### config.mk
export PLATFORM = asap7
export DESIGN_NAME = onehot_encoder_pipe_flat
export DESIGN_NICKNAME = d
export VERILOG_FILES = /design/src/rtl/onehot_encoder_pipe_if.sv /design/src/rtl/onehot_encoder_pipe.sv /design/src/flat_wrapper.sv
export SDC_FILE = /design/constraint.sdc
export NUM_CORES = 1
export LEC_CHECK = 0
export CAP_MARGIN = 20
export CORE_AREA = 1 1 5.1 5.3
export CORNER = BC
export CTS_CLUSTER_SIZE = 16
export DETAILED_ROUTE_END_ITERATION = 10
export DIE_AREA = 0 0 6.1 6.3
export DONT_BUFFER_PORTS = 1
export SLEW_MARGIN = 20
export SYNTH_ARGS = -nofsm -noshare
export SYNTH_HDL_FRONTEND = slang
export SYNTH_SLANG_ARGS = --single-unit
### constraint.sdc
# times in ps, capacitances in fF
create_clock -name clk -period 185 [get_ports clk]
set_clock_uncertainty 5 [all_clocks]
set_input_delay 9.25 -clock clk [delete_from_list [all_inputs] [get_ports clk]]
set_output_delay 9.25 -clock clk [all_outputs]
set_load 2 [all_outputs]
### src/rtl/onehot_encoder_pipe_if.sv
// Handshake bundle for onehot_encoder_pipe: input beat channel plus registered result channel.
interface onehot_encoder_pipe_if #(
  parameter int N = 8
);
  localparam int W = (N > 2) ? $clog2(N) : 1;

  logic         in_valid;
  logic         in_ready;
  logic [N-1:0] in_vec;
  logic         out_valid;
  logic         out_ready;
  logic [W-1:0] out_idx;
  logic         out_err;

  modport slave (
    input  in_valid, in_vec, out_ready,
    output in_ready, out_valid, out_idx, out_err
  );

  modport master (
    output in_valid, in_vec, out_ready,
    input  in_ready, out_valid, out_idx, out_err
  );
endinterface

### src/rtl/onehot_encoder_pipe.sv
// One-hot / priority encoder behind a single registered stage, 1-cycle latency, full throughput.
// Optional saturating error-beat counter enabled by macro ONEHOT_ENC_ERR_CNT_EN.
module onehot_encoder_pipe #(
  parameter int N    = 8,
  parameter int MODE = 0
) (
  input  logic                   clk,
  input  logic                   rst_n,
`ifdef ONEHOT_ENC_ERR_CNT_EN
  input  logic                   err_clr,
  output logic [15:0]            err_cnt,
`endif
  onehot_encoder_pipe_if.slave   bus
);
  localparam int W = (N > 2) ? $clog2(N) : 1;

  logic         out_valid_q;
  logic [W-1:0] out_idx_q;
  logic         out_err_q;
  logic [W-1:0] low_idx;
  logic [W-1:0] enc_idx;
  logic         enc_err;
  logic         any_set;
  logic         multi_set;
  logic         accept;
  logic         pop;

  assign bus.in_ready  = !out_valid_q || bus.out_ready;
  assign bus.out_valid = out_valid_q;
  assign bus.out_idx   = out_idx_q;
  assign bus.out_err   = out_err_q;

  assign accept = bus.in_valid && bus.in_ready;
  assign pop    = out_valid_q && bus.out_ready;

  // Scanning downward leaves the lowest set position; never exceeds N-1.
  always_comb begin
    low_idx = '0;
    for (int i = N - 1; i >= 0; i--) begin
      if (bus.in_vec[i]) low_idx = W'(i);
    end
  end

  assign any_set   = |bus.in_vec;
  assign multi_set = |(bus.in_vec & (bus.in_vec - N'(1)));

  always_comb begin
    enc_idx = '0;
    enc_err = 1'b0;
    if (MODE == 1) begin
      enc_err = !any_set;
      enc_idx = low_idx;
    end else begin
      enc_err = !any_set || multi_set;
      enc_idx = enc_err ? '0 : low_idx;
    end
  end

  always_ff @(posedge clk or negedge rst_n) begin
    if (!rst_n) begin
      out_valid_q <= 1'b0;
      out_idx_q   <= '0;
      out_err_q   <= 1'b0;
    end else if (accept) begin
      out_valid_q <= 1'b1;
      out_idx_q   <= enc_idx;
      out_err_q   <= enc_err;
    end else if (pop) begin
      out_valid_q <= 1'b0;
    end
  end

`ifdef ONEHOT_ENC_ERR_CNT_EN
  logic [15:0] err_cnt_q;

  assign err_cnt = err_cnt_q;

  // Clear wins over a same-cycle error beat.
  always_ff @(posedge clk or negedge rst_n) begin
    if (!rst_n) begin
      err_cnt_q <= '0;
    end else if (err_clr) begin
      err_cnt_q <= '0;
    end else if (accept && enc_err && (err_cnt_q != 16'hFFFF)) begin
      err_cnt_q <= err_cnt_q + 16'd1;
    end
  end
`endif
endmodule
### src/flat_wrapper.sv
// flat-port wrapper written by rule: the top's interface ports become plain ports
module onehot_encoder_pipe_flat 
#(
  parameter int N    = 8,
  parameter int MODE = 0
)
  (clk, rst_n, bus_in_valid, bus_in_vec, bus_out_ready, bus_in_ready, bus_out_valid, bus_out_idx, bus_out_err);
  onehot_encoder_pipe_if #(.N(N)) bus_i ();
  input  logic clk;
  input  logic rst_n;
  input wire logic [$bits(bus_i.in_valid)-1:0] bus_in_valid;
  input wire logic [$bits(bus_i.in_vec)-1:0] bus_in_vec;
  input wire logic [$bits(bus_i.out_ready)-1:0] bus_out_ready;
  output wire logic [$bits(bus_i.in_ready)-1:0] bus_in_ready;
  output wire logic [$bits(bus_i.out_valid)-1:0] bus_out_valid;
  output wire logic [$bits(bus_i.out_idx)-1:0] bus_out_idx;
  output wire logic [$bits(bus_i.out_err)-1:0] bus_out_err;
  assign bus_i.in_valid = bus_in_valid;
  assign bus_i.in_vec = bus_in_vec;
  assign bus_i.out_ready = bus_out_ready;
  assign bus_in_ready = bus_i.in_ready;
  assign bus_out_valid = bus_i.out_valid;
  assign bus_out_idx = bus_i.out_idx;
  assign bus_out_err = bus_i.out_err;
  onehot_encoder_pipe #(.N(N), .MODE(MODE)) u_core (.clk(clk), .rst_n(rst_n), .bus(bus_i));
endmodule
# ---- Word-level counts from Yosys, hierarchy flattened
# Index checks and enable logic that the tools add are counted.
dict set report classes {
  bitwise_logic 1
  n_reduce_logical 9
  muxes 11
  add_sub_neg 1
}
# operator count
set ops {}
lappend ops {{2-to-1 mux 3 bit} 9}
lappend ops {{OR reduction 8 bit} 2}
lappend ops {{bitwise AND 8 bit} 1}
lappend ops {{subtractor 8 x 1 -> 8 bit, second input constant} 1}
lappend ops {{logical AND 1 bit} 2}
lappend ops {{zero test 1 bit} 2}
lappend ops {{logical OR 1 bit} 2}
lappend ops {{2-to-1 mux 1 bit} 2}
lappend ops {{nonzero test 2 bit} 1}
dict set report totals {
  reg_bits 5
  output_inout_bits 6
  elab_cells 25
  input_bits 12
}

# ---- Longest topological paths before layout
# Gate-level depths: netlist of run 1.
dict set report logic_depth {
  ltp_word 9
  depth_mapped 5
  ltp_nobuf 4
}

# ---- Worst setup path before layout of run 1
# OpenSTA, ideal clock, no wires.
dict set report synth_path {
  path_kind {register to register}
  from {reg u_core.out_valid_q, in the netlist u_core.bus.out_valid}
  to {reg u_core.out_idx_q[1], in the netlist u_core.bus.out_idx[1]}
  required_ps 165.1
  stages_incl_launch_ff 6
  t_arrival_ps 130.8
  synth_period_minus_slack_ps 150.8
  setup_time_ps 14.9
  setup_slack_ps 34.2
  n_path_buf 1
  cell_sequence {DFFASRHQNx1 OR2x2 BUFx2 AND2x2 AND3x1 AO32x1}
}
dict set report synth_via {
  elab_chain_cells 3
}
# element line_no
set synth_rtl {}
lappend synth_rtl {{start, declared} onehot_encoder_pipe.sv:17} ;# logic out_valid_q;
lappend synth_rtl {{start signal, assigned} onehot_encoder_pipe.sv:61} ;# out_valid_q <= 1'b0;
lappend synth_rtl {{start signal, assigned} onehot_encoder_pipe.sv:65} ;# out_valid_q <= 1'b1;
lappend synth_rtl {{start signal, assigned} onehot_encoder_pipe.sv:69} ;# out_valid_q <= 1'b0;
lappend synth_rtl {{zero test 1 bit} onehot_encoder_pipe.sv:28} ;# assign bus.in_ready = !out_valid_q || bus.out_ready;
lappend synth_rtl {{logical OR 1 bit} onehot_encoder_pipe.sv:28}
lappend synth_rtl {{via bus_in_ready} flat_wrapper.sv:14} ;# output wire logic [$bits(bus_i.in_ready)-1:0] bus_in_ready;
lappend synth_rtl {{logical AND 1 bit} onehot_encoder_pipe.sv:33} ;# assign accept = bus.in_valid && bus.in_ready;
lappend synth_rtl {{end signal, assigned} onehot_encoder_pipe.sv:66} ;# out_idx_q <= enc_idx;
lappend synth_rtl {{end, declared} onehot_encoder_pipe.sv:18} ;# logic [W-1:0] out_idx_q;
# The timed path passes the listed nets, and every way through them passes these cells.
# A chain may end at the register's enable or synchronous reset.

# ---- Worst setup path after layout of run 1
dict set report layout_path {
  from {reg u_core.out_valid_q, in the netlist u_core.bus.out_valid}
  to {reg u_core.out_idx_q[0], in the netlist u_core.bus.out_idx[0]}
}
# Same word-level chain as after synthesis.

==> impl_metrics.tcl, run 1 <==
set metrics [dict create \
    status "finished clean" \
    synthTopCellsByArea "DFFASRHQNx1 33%, INVx1 11%, NOR2x1 7.5%, AO32x1 6.0%, AND4x1 5.3%" \
    peakVddDrop_v 0.00232 \
    overflow 0 \
    fin_util 0.482 \
    drt_iter0_markers 3 \
    hold_depth 3 \
    p_per_area_mw_per_mm2 12500 \
    vias 506 \
    areaGrowthSynthToFinish_pct 35.5 \
    crit_arrival_ps 163 \
    cp_slowest_cell "DFFASRHQNx1" \
    die_w_um 6.10 \
    worst_pin_slew_ps 23.9 \
    num_antenna_cells 0 \
    final_max_slew_viol_count 0 \
    htreeDepth 1 \
    leakage_nw 3.85 \
    p_comb_frac 0.245 \
    syn_area_per_cell_um2 0.112 \
    netlist_instances 52 \
    drive_gt1_frac 0.324 \
    fmax_mhz 6500 \
    ctsResizeCount 0 \
    vias_per_cell 5.01 \
    cp-end-kind "register" \
    initial_core_util 0.356 \
    dr.pass1.iters 2 \
    grt_pass1_vias 553 \
    postCtsHoldBufs 13 \
    grt_pass1_wl_um 214 \
    synth_cell_type_count 21 \
    p_clk_frac 0.464 \
    cts_buffers 3 \
    routed_wl_um 119 \
    relSlewSlack 0.925 \
    crit_type "register to register" \
    cts-root-buf "BUFx2" \
    p_int_uw 68.8 \
    die_area_um2 38.4 \
    p_sw_uw 30.0 \
    crit_path_max_fanout 4 \
    die_y_um 6.30 \
    path_clk_slew_ps 9 \
    yosysTopAreaCellShare 0.325 \
    r2r_start "u_core.bus.out_valid$_DFFE_PN0P_" \
    period_share 0.831 \
    rrSetupSlack_ps 31 \
    fin_area_um2 7.90 \
    final_common_cell "BUFx2" \
    synth-seq-cells 5 \
    max_stage_delay_ps 41 \
    setup_tns_ps 0 \
    synth_area_leader_cell "DFFASRHQNx1" \
    hp-class "input pin to register" \
    mostFrequentLayoutCells "17 x BUFx2, 14 x INVx1, 5 x NOR2x1, 5 x DFFASRHQNx1, 5 x TIEHIx1" \
    io_buffers 0 \
    post-cts-setup-buffers 0 \
    seq_area_frac_synth 0.325 \
    place_area_um2 6.66 \
    nNetsFinal 84 \
    reg2reg_depth 5 \
    crit_family "simple AND/OR/NAND/NOR gates" \
    ant_nets 0 \
    mappedNetlistArea_um2 5.83 \
    hold_start "bus_out_ready" \
    core_um2 16.4 \
    hold_viol 0 \
    track_usage 0.0447 \
    drv_cap 0 \
    required_ps 194 \
    grt_max_degree 7 \
    row_count 15 \
    swShare 0.304 \
    setup_viol 0 \
    drc 0 \
    cts_sinks 5 \
    dp_hpwl_um 92.4 \
    cts.path.max_buffers 2 \
    layout_min_cycle_time_ps 154 \
    finalPower_uw 98.9 \
    synth_warnings 1 \
    start_kind "register" \
    avgRoutedWirePerCell_um 1.18 \
    clock_latency_ps 26 \
    whs_endpoint "u_core.bus.out_valid$_DFFE_PN0P_" \
    ios 18 \
    rsz0062_at_grt "false" \
    cp.buffers_inverters 1 \
    p_seq_frac 0.292 \
    cts_tree "done" \
    r2r_end "u_core.bus.out_idx[0]$_DFFE_PN0P_" \
    gp_congestion 0.504 \
    crit_chain "OR2x2 > AND2x2 > AND4x1 > AO32x1 > BUFx2" \
]
==> power by group through the flow <==
stage / registers, mW / clock network (mW) / logic (mW)
2_1_floorplan: 0.0293 / 0 / 0.0189
3_3_place_gp: 0.0293 / 0 / 0.0176
3_5_place_dp: 0.0293 / 0 / 0.0176
4_1_cts: 0.0288 / 0.0456 / 0.0242
5_1_grt: 0.0289 / 0.0482 / 0.0258
6_report: 0.0288 / 0.0458 / 0.0242
==> worst register-to-register path, stage by stage (launching register included) <==
cell	delay [ps]
DFFASRHQNx1	41
OR2x2	24
AND2x2	19
AND4x1	21
AO32x1	18
BUFx2	13
==> state kept, by name, summed over array words and instances, names as in the netlist <==
name                  count
u_core.bus.out_err        1
u_core.bus.out_idx        3
u_core.bus.out_valid      1
==> metal layers <==
metal / part of all wire / up-vias / track usage / routed length (um)
M1: - / 209 / - / -
M2: 0.34 / 262 / 0.0765 / 40
M3: 0.44 / 28 / 0.0789 / 52
M4: 0.14 / 7 / 0.0252 / 17
M5: 0.076 / 0 / 0.0424 / 9
M6: 0 / 0 / 0 / 0
M7: 0 / - / 0 / 0
==> synthesized netlist by cell type (all sizes together) <==
master / number
AO221: 1
DFFASRHQN: 5
NAND2: 2
AND4: 3
AND3: 1
OR2: 2
AO32: 3
TIEHI: 1
OA21: 2
AO21: 2
INV: 14
AND2: 1
OAI21: 1
OR4: 2
OR3: 1
MAJ: 1
NOR2: 5
AOI22: 1
AND5: 2
BUF: 2
==> through the flow <==
| stage | instances | setup slack (ps) | hold slack, ps |
|---|---|---|---|
| after floorplan | 56 | 34.2 | -12.7 |
| after global placement | 84 | 42.6 | -12.5 |
| after detailed placement | 84 | 41.8 | -12.5 |
| after CTS | 101 | 31.9 | 0.747 |
| after global routing | 101 | 26.1 | 2.05 |
| final | 101 | 31.2 | 1.38 |
==> how the worst max path moves through the flow <==
stage	from	end	slack (ps)	depth (start not counted)
final	u_core.bus.out_valid$_DFFE_PN0P_	u_core.bus.out_idx[0]$_DFFE_PN0P_	31	5
after global routing	u_core.bus.out_valid$_DFFE_PN0P_	u_core.bus.out_idx[0]$_DFFE_PN0P_	26	5
after CTS	u_core.bus.out_valid$_DFFE_PN0P_	u_core.bus.out_idx[0]$_DFFE_PN0P_	32	5
after detailed placement	u_core.bus.out_valid$_DFFE_PN0P_	u_core.bus.out_idx[1]$_DFFE_PN0P_	42	4
after global placement	u_core.bus.out_valid$_DFFE_PN0P_	u_core.bus.out_idx[1]$_DFFE_PN0P_	43	4
after floorplan	u_core.bus.out_valid$_DFFE_PN0P_	u_core.bus.out_idx[1]$_DFFE_PN0P_	34	5
==> final cells by class <==
cell class                      count  area [um2]
Clock buffer                        4       0.292
Fill cell                         102        8.50
Multi-Input combinational cell     30        3.06
Inverter                           14       0.612
Timing Repair Buffer               13       0.948
Tap cell                           30       0.875
Tie cell                            5       0.219
Sequential cell                     5        1.90
==> cell families after synthesis <==
kind of cell	share of synthesized area
AO/OA/AOI/OAI	0.195
other	0.00750
adder cells (fa/ha/maj)	0.0225
buffers and inverters	0.143
flip-flops	0.325
AND/OR/NAND/NOR	0.308
No activity file was read; power rests on OpenSTA's default activity.
==> inputs of run 2 (changes only) <==
- ABC_AREA: unset -> 1
- clock period: 185 -> 150 ps (I/O delays scaled with it)
==> impl_metrics.tcl, run 2 <==
set metrics [dict create \
    path_clk_slew_ps 9 \
    die_w_um 6.10 \
    yosysTopAreaCellShare 0.280 \
    vias_per_cell 4.53 \
    hold_viol 0 \
    areaGrowthSynthToFinish_pct 37.0 \
    row_count 15 \
    nNetsFinal 97 \
    worst_pin_slew_ps 36.9 \
    overflow 0 \
    crit_path_max_fanout 5 \
    final_common_cell "BUFx2" \
    synthTopCellsByArea "DFFASRHQNx1 28%, OAI21x1 15%, AO21x1 9.0%, INVx1 7.7%, NAND2x1 7.7%" \
    io_buffers 0 \
    multiInputGateArea_um2 4.05 \
    clock_latency_ps 26 \
    initial_core_util 0.413 \
    relSlewSlack 0.885 \
    ys.flop_type "DFFASRHQNx1" \
    period_share 0.936 \
    seqCellArea_um2 1.90 \
    timing.hold.ws_ps 3.62 \
    crit_type "register to register" \
    setup_viol 0 \
    p_per_area_mw_per_mm2 13800 \
    drt_iter0_markers 1 \
    cts.path.max_buffers 2 \
    required_ps 157 \
    grt_pass1_vias 541 \
    syn_area_per_cell_um2 0.115 \
    cts_buffers 3 \
    dr.pass1.iters 2 \
    ant_nets 0 \
    rsz0062_at_grt "false" \
    cp-end-kind "register" \
    seq_area_frac_synth 0.280 \
    hold_depth 5 \
    mappedNetlistArea_um2 6.78 \
    grt_pass1_wl_um 192 \
    leakage_nw 4.66 \
    finalPower_uw 128 \
    synth_commonest_cells "12 x INVx1, 9 x OAI21x1, 7 x AO21x1" \
    fill_cells 94 \
    drv_cap 0 \
    gp_congestion 0.508 \
    setup_tns_ps 0 \
    synthArstFlopShare 1.00 \
    drive_gt1_frac 0.369 \
    cts-root-buf "BUFx2" \
    synth_cell_type_count 16 \
    start_kind "register" \
    yosysMostFrequentCell "INVx1" \
    synth_warnings 1 \
    htreeDepth 1 \
    mostFrequentLayoutCells "22 x BUFx2, 12 x INVx1, 9 x OAI21x1, 7 x AO21x1, 6 x NAND2x1" \
    drc 0 \
    grt_max_degree 6 \
    num_antenna_cells 0 \
    peakVddDrop_v 0.00409 \
    cts_tree "done" \
    die_y_um 6.30 \
    synth-seq-cells 5 \
    largest_register_ff_count 3 \
    cts_sinks 5 \
    ctsResizeCount 0 \
    final_max_slew_viol_count 0 \
    dp_hpwl_um 97 \
    die_area_um2 38.4 \
    avgRoutedWirePerCell_um 0.947 \
    vias 516 \
    synth_area_leader_cell "DFFASRHQNx1" \
    hp-class "input pin to register" \
    core_um2 16.4 \
    fmax_mhz 7120 \
    status "finished clean" \
    ios 18 \
    netlist_instances 59 \
    routed_wl_um 108 \
    crit_arrival_ps 148 \
    reg2reg_depth 5 \
    layout_min_cycle_time_ps 140 \
    track_usage 0.0397 \
]
## run 2: cell types whose count changed after synthesis, sizes merged, moves of 2 or more
cell,before,now
OAI21,1,9
NAND2,2,8
AO21,2,7
AND4,3,0
AO32,3,0
AOI21,0,3
AND5,2,0
NOR2,5,7
OR2,2,0
OR4,2,0
## run 2: what timing repair did
item                                   CTS  global route
hold buffers                            18             0
endpoints found under the hold margin   10             0
setup endpoints to repair                0             0
setup buffers                            0             0
## run 2: metrics by stage
stage	instance area [um2]	std cells	utilization	setup slack (ps)
after detailed placement	7.68	92	0.468	13.9
after global routing	9.29	114	0.566	3.59
after floorplan	6.95	63	-	19.1
final	9.29	114	0.566	9.53
after CTS	9.29	114	0.566	9.35
after global placement	7.68	92	0.468	16.0
## run 2: path summary, 6_finish.rpt
check                      slack, ps                           endpoint                              start
max in group asynchronous        123  u_core.bus.out_idx[1]$_DFFE_PN0P_                              rst_n
hold / removal                     4  u_core.bus.out_idx[0]$_DFFE_PN0P_                      bus_in_vec[0]
hold reg to reg                   55  u_core.bus.out_idx[0]$_DFFE_PN0P_  u_core.bus.out_idx[0]$_DFFE_PN0P_
setup / recovery                  10  u_core.bus.out_idx[2]$_DFFE_PN0P_   u_core.bus.out_valid$_DFFE_PN0P_
setup reg to reg                  10  u_core.bus.out_idx[2]$_DFFE_PN0P_   u_core.bus.out_valid$_DFFE_PN0P_
min in group asynchronous          5   u_core.bus.out_valid$_DFFE_PN0P_                              rst_n
## run 2: report_power, final
group          internal, mW  switching [mW]  total, mW
sequential           0.0348        0.000491     0.0353
combinational        0.0163          0.0213     0.0376
clock                0.0349          0.0204     0.0553
## run 2: area by class of cell
type	count	share of cell area
clock buffer	4	0.0314
timing repair buffer	18	0.141
tap	30	0.0942
tie	5	0.0235
sequential	5	0.204
multi-input combinational	38	0.436
inverter	14	0.0691
## run 2: worst max-delay path, stage by stage (launching register included)
cell	delay, ps
DFFASRHQNx1	42
INVx1	18
NAND2x1	18
AO21x1	23
OAI21x1	6
BUFx2	13
## run 2: cells by family after synthesis
logic type             synth area share
other                           0.00645
AO/OA/AOI/OAI                     0.312
buffers and inverters             0.116
AND/OR/NAND/NOR                   0.286
flip-flops                        0.280
## run 2: per-layer routing
layer,up-vias,routed length [um],track usage
M1,226,-,-
M2,258,38,0.0751
M3,25,48,0.0749
M4,7,14,0.0195
M5,0,7,0.0261
M6,0,0,0
M7,-,0,0
==> inputs of run 3 (changes only) <==
- GPL_ROUTABILITY_DRIVEN: unset -> 0
- GPL_TIMING_DRIVEN: unset -> 0
- clock period: 150 -> 180 ps (I/O delays scaled with it)
==> impl_metrics.tcl, run 3 (synthesis results as in run 2) <==
set metrics [dict create \
    wl_m3_um 52 \
    routed-wl-m4_um 15 \
    cts_tree "done" \
    layout_min_cycle_time_ps 142 \
    cp-end-kind "register" \
    hp-class "input pin to register" \
    avgRoutedWirePerCell_um 0.974 \
    die_area_um2 38.4 \
    num_antenna_cells 0 \
    setup_viol 0 \
    mostFrequentLayoutCells "21 x BUFx2, 12 x INVx1, 9 x OAI21x1, 7 x AO21x1, 6 x NAND2x1" \
    routed_wl_um 111 \
    cts-root-buf "BUFx2" \
    fmax_mhz 7060 \
    clock_latency_ps 26 \
    crit_family "flip-flops" \
    finalPower_uw 108 \
    core_um2 16.4 \
    final_max_slew_viol_count 0 \
    post-cts-setup-buffers 0 \
    fin_area_um2 9.36 \
    crit_arrival_ps 149 \
    grt_max_degree 6 \
    path_clk_slew_ps 9 \
    grt_pass1_vias 522 \
    largest_register_ff_count 3 \
    areaGrowthSynthToFinish_pct 38.1 \
    crit_type "register to register" \
    start_kind "register" \
    initial_core_util 0.413 \
    grt_pass1_wl_um 188 \
    relSlewSlack 0.883 \
    cts.path.max_buffers 2 \
    overflow 0 \
    final_common_cell "BUFx2" \
    hold_viol 0 \
    p_per_area_mw_per_mm2 11500 \
    track_usage 0.0400 \
    die_y_um 6.30 \
    dr.pass1.iters 2 \
    cts_buffers 3 \
    vias_per_cell 4.49 \
    drc 0 \
    drt_iter0_markers 2 \
    drv_cap 0 \
    cp_slowest_cell "DFFASRHQNx1" \
    rsz0062_at_grt "false" \
    period_share 0.787 \
    leakage_nw 4.72 \
    crit_path_max_fanout 5 \
    cp.buffers_inverters 2 \
    io_buffers 0 \
    setup_tns_ps 0 \
    status "finished clean" \
    htreeDepth 1 \
    wl_m2_um 32 \
    required_ps 187 \
    max_stage_delay_ps 43 \
    dp_hpwl_um 93.2 \
    ant_nets 0 \
    cts_sinks 5 \
    place_area_um2 7.83 \
    worst_pin_slew_ps 37.3 \
    ios 18 \
    vias 512 \
    row_count 15 \
    die_w_um 6.10 \
    peakVddDrop_v 0.00240 \
    timing.hold.ws_ps 4.95 \
    nNetsFinal 97 \
    crit_chain "INVx1 > NAND2x1 > AO21x1 > OAI21x1 > BUFx2" \
    drive_gt1_frac 0.369 \
]
-- run 3: metal layers --
| layer | global-route usage | share of wire | up-vias |
|---|---|---|---|
| M5 | 0.0370 | 0.090 | 0 |
| M2 | 0.0626 | 0.29 | 251 |
| M7 | 0 | 0 | - |
| M3 | 0.0789 | 0.47 | 26 |
| M1 | - | - | 226 |
| M6 | 0 | 0 | 0 |
| M4 | 0.0183 | 0.14 | 9 |
-- run 3: final timing paths --
kind                                                         from                           endpoint  slack [ps]  depth (start not counted)
worst min register to register  u_core.bus.out_idx[0]$_DFFE_PN0P_  u_core.bus.out_idx[0]$_DFFE_PN0P_          54                          3
min in group asynchronous                                   rst_n     u_core.bus.out_err$_DFFE_PN0P_           8                          4
worst max register to register   u_core.bus.out_valid$_DFFE_PN0P_  u_core.bus.out_idx[1]$_DFFE_PN0P_          38                          5
worst min-delay path                                bus_in_vec[0]  u_core.bus.out_idx[0]$_DFFE_PN0P_           5                          5
max in group asynchronous                                   rst_n  u_core.bus.out_idx[1]$_DFFE_PN0P_         150                          4
worst max-delay path             u_core.bus.out_valid$_DFFE_PN0P_  u_core.bus.out_idx[1]$_DFFE_PN0P_          38                          5
-- run 3: final cells by class --
type                            count  area [um2]
Sequential cell                     5        1.90
Multi-Input combinational cell     38        4.05
Fill cell                         106        7.04
Tap cell                           30       0.875
Timing Repair Buffer               17        1.24
Clock buffer                        4       0.292
Inverter                           14       0.642
Buffer                              1       0.146
Tie cell                            5       0.219
-- run 3: worst min-delay path: stages --
cell and delay [ps]:
INVx1 4, OAI21x1 4, BUFx2 12, OAI21x1 5, BUFx2 12
-- run 3: repair_timing --
| action | CTS | global route |
|---|---|---|
| endpoints found under the setup margin | 0 | 0 |
| endpoints found under the hold margin | 10 | 0 |
| hold buffers | 17 | 0 |
| gates resized for setup | 0 | 0 |
-- run 3: power breakdown --
group / switching, mW / internal, mW
Clock: 0.0164 / 0.0291
Sequential: 0.000461 / 0.0290
Combinational: 0.0187 / 0.0142
Total: 0.0355 / 0.0723
-- run 3: stage by stage --
step | setup WS [ps] | utilization | cells
after floorplan | 49.1 | - | 63
after global placement | 44.7 | 0.477 | 93
after detailed placement | 44.6 | 0.477 | 93
after CTS | 38.6 | 0.571 | 114
after global routing | 33.5 | 0.571 | 114
final | 38.4 | 0.571 | 114
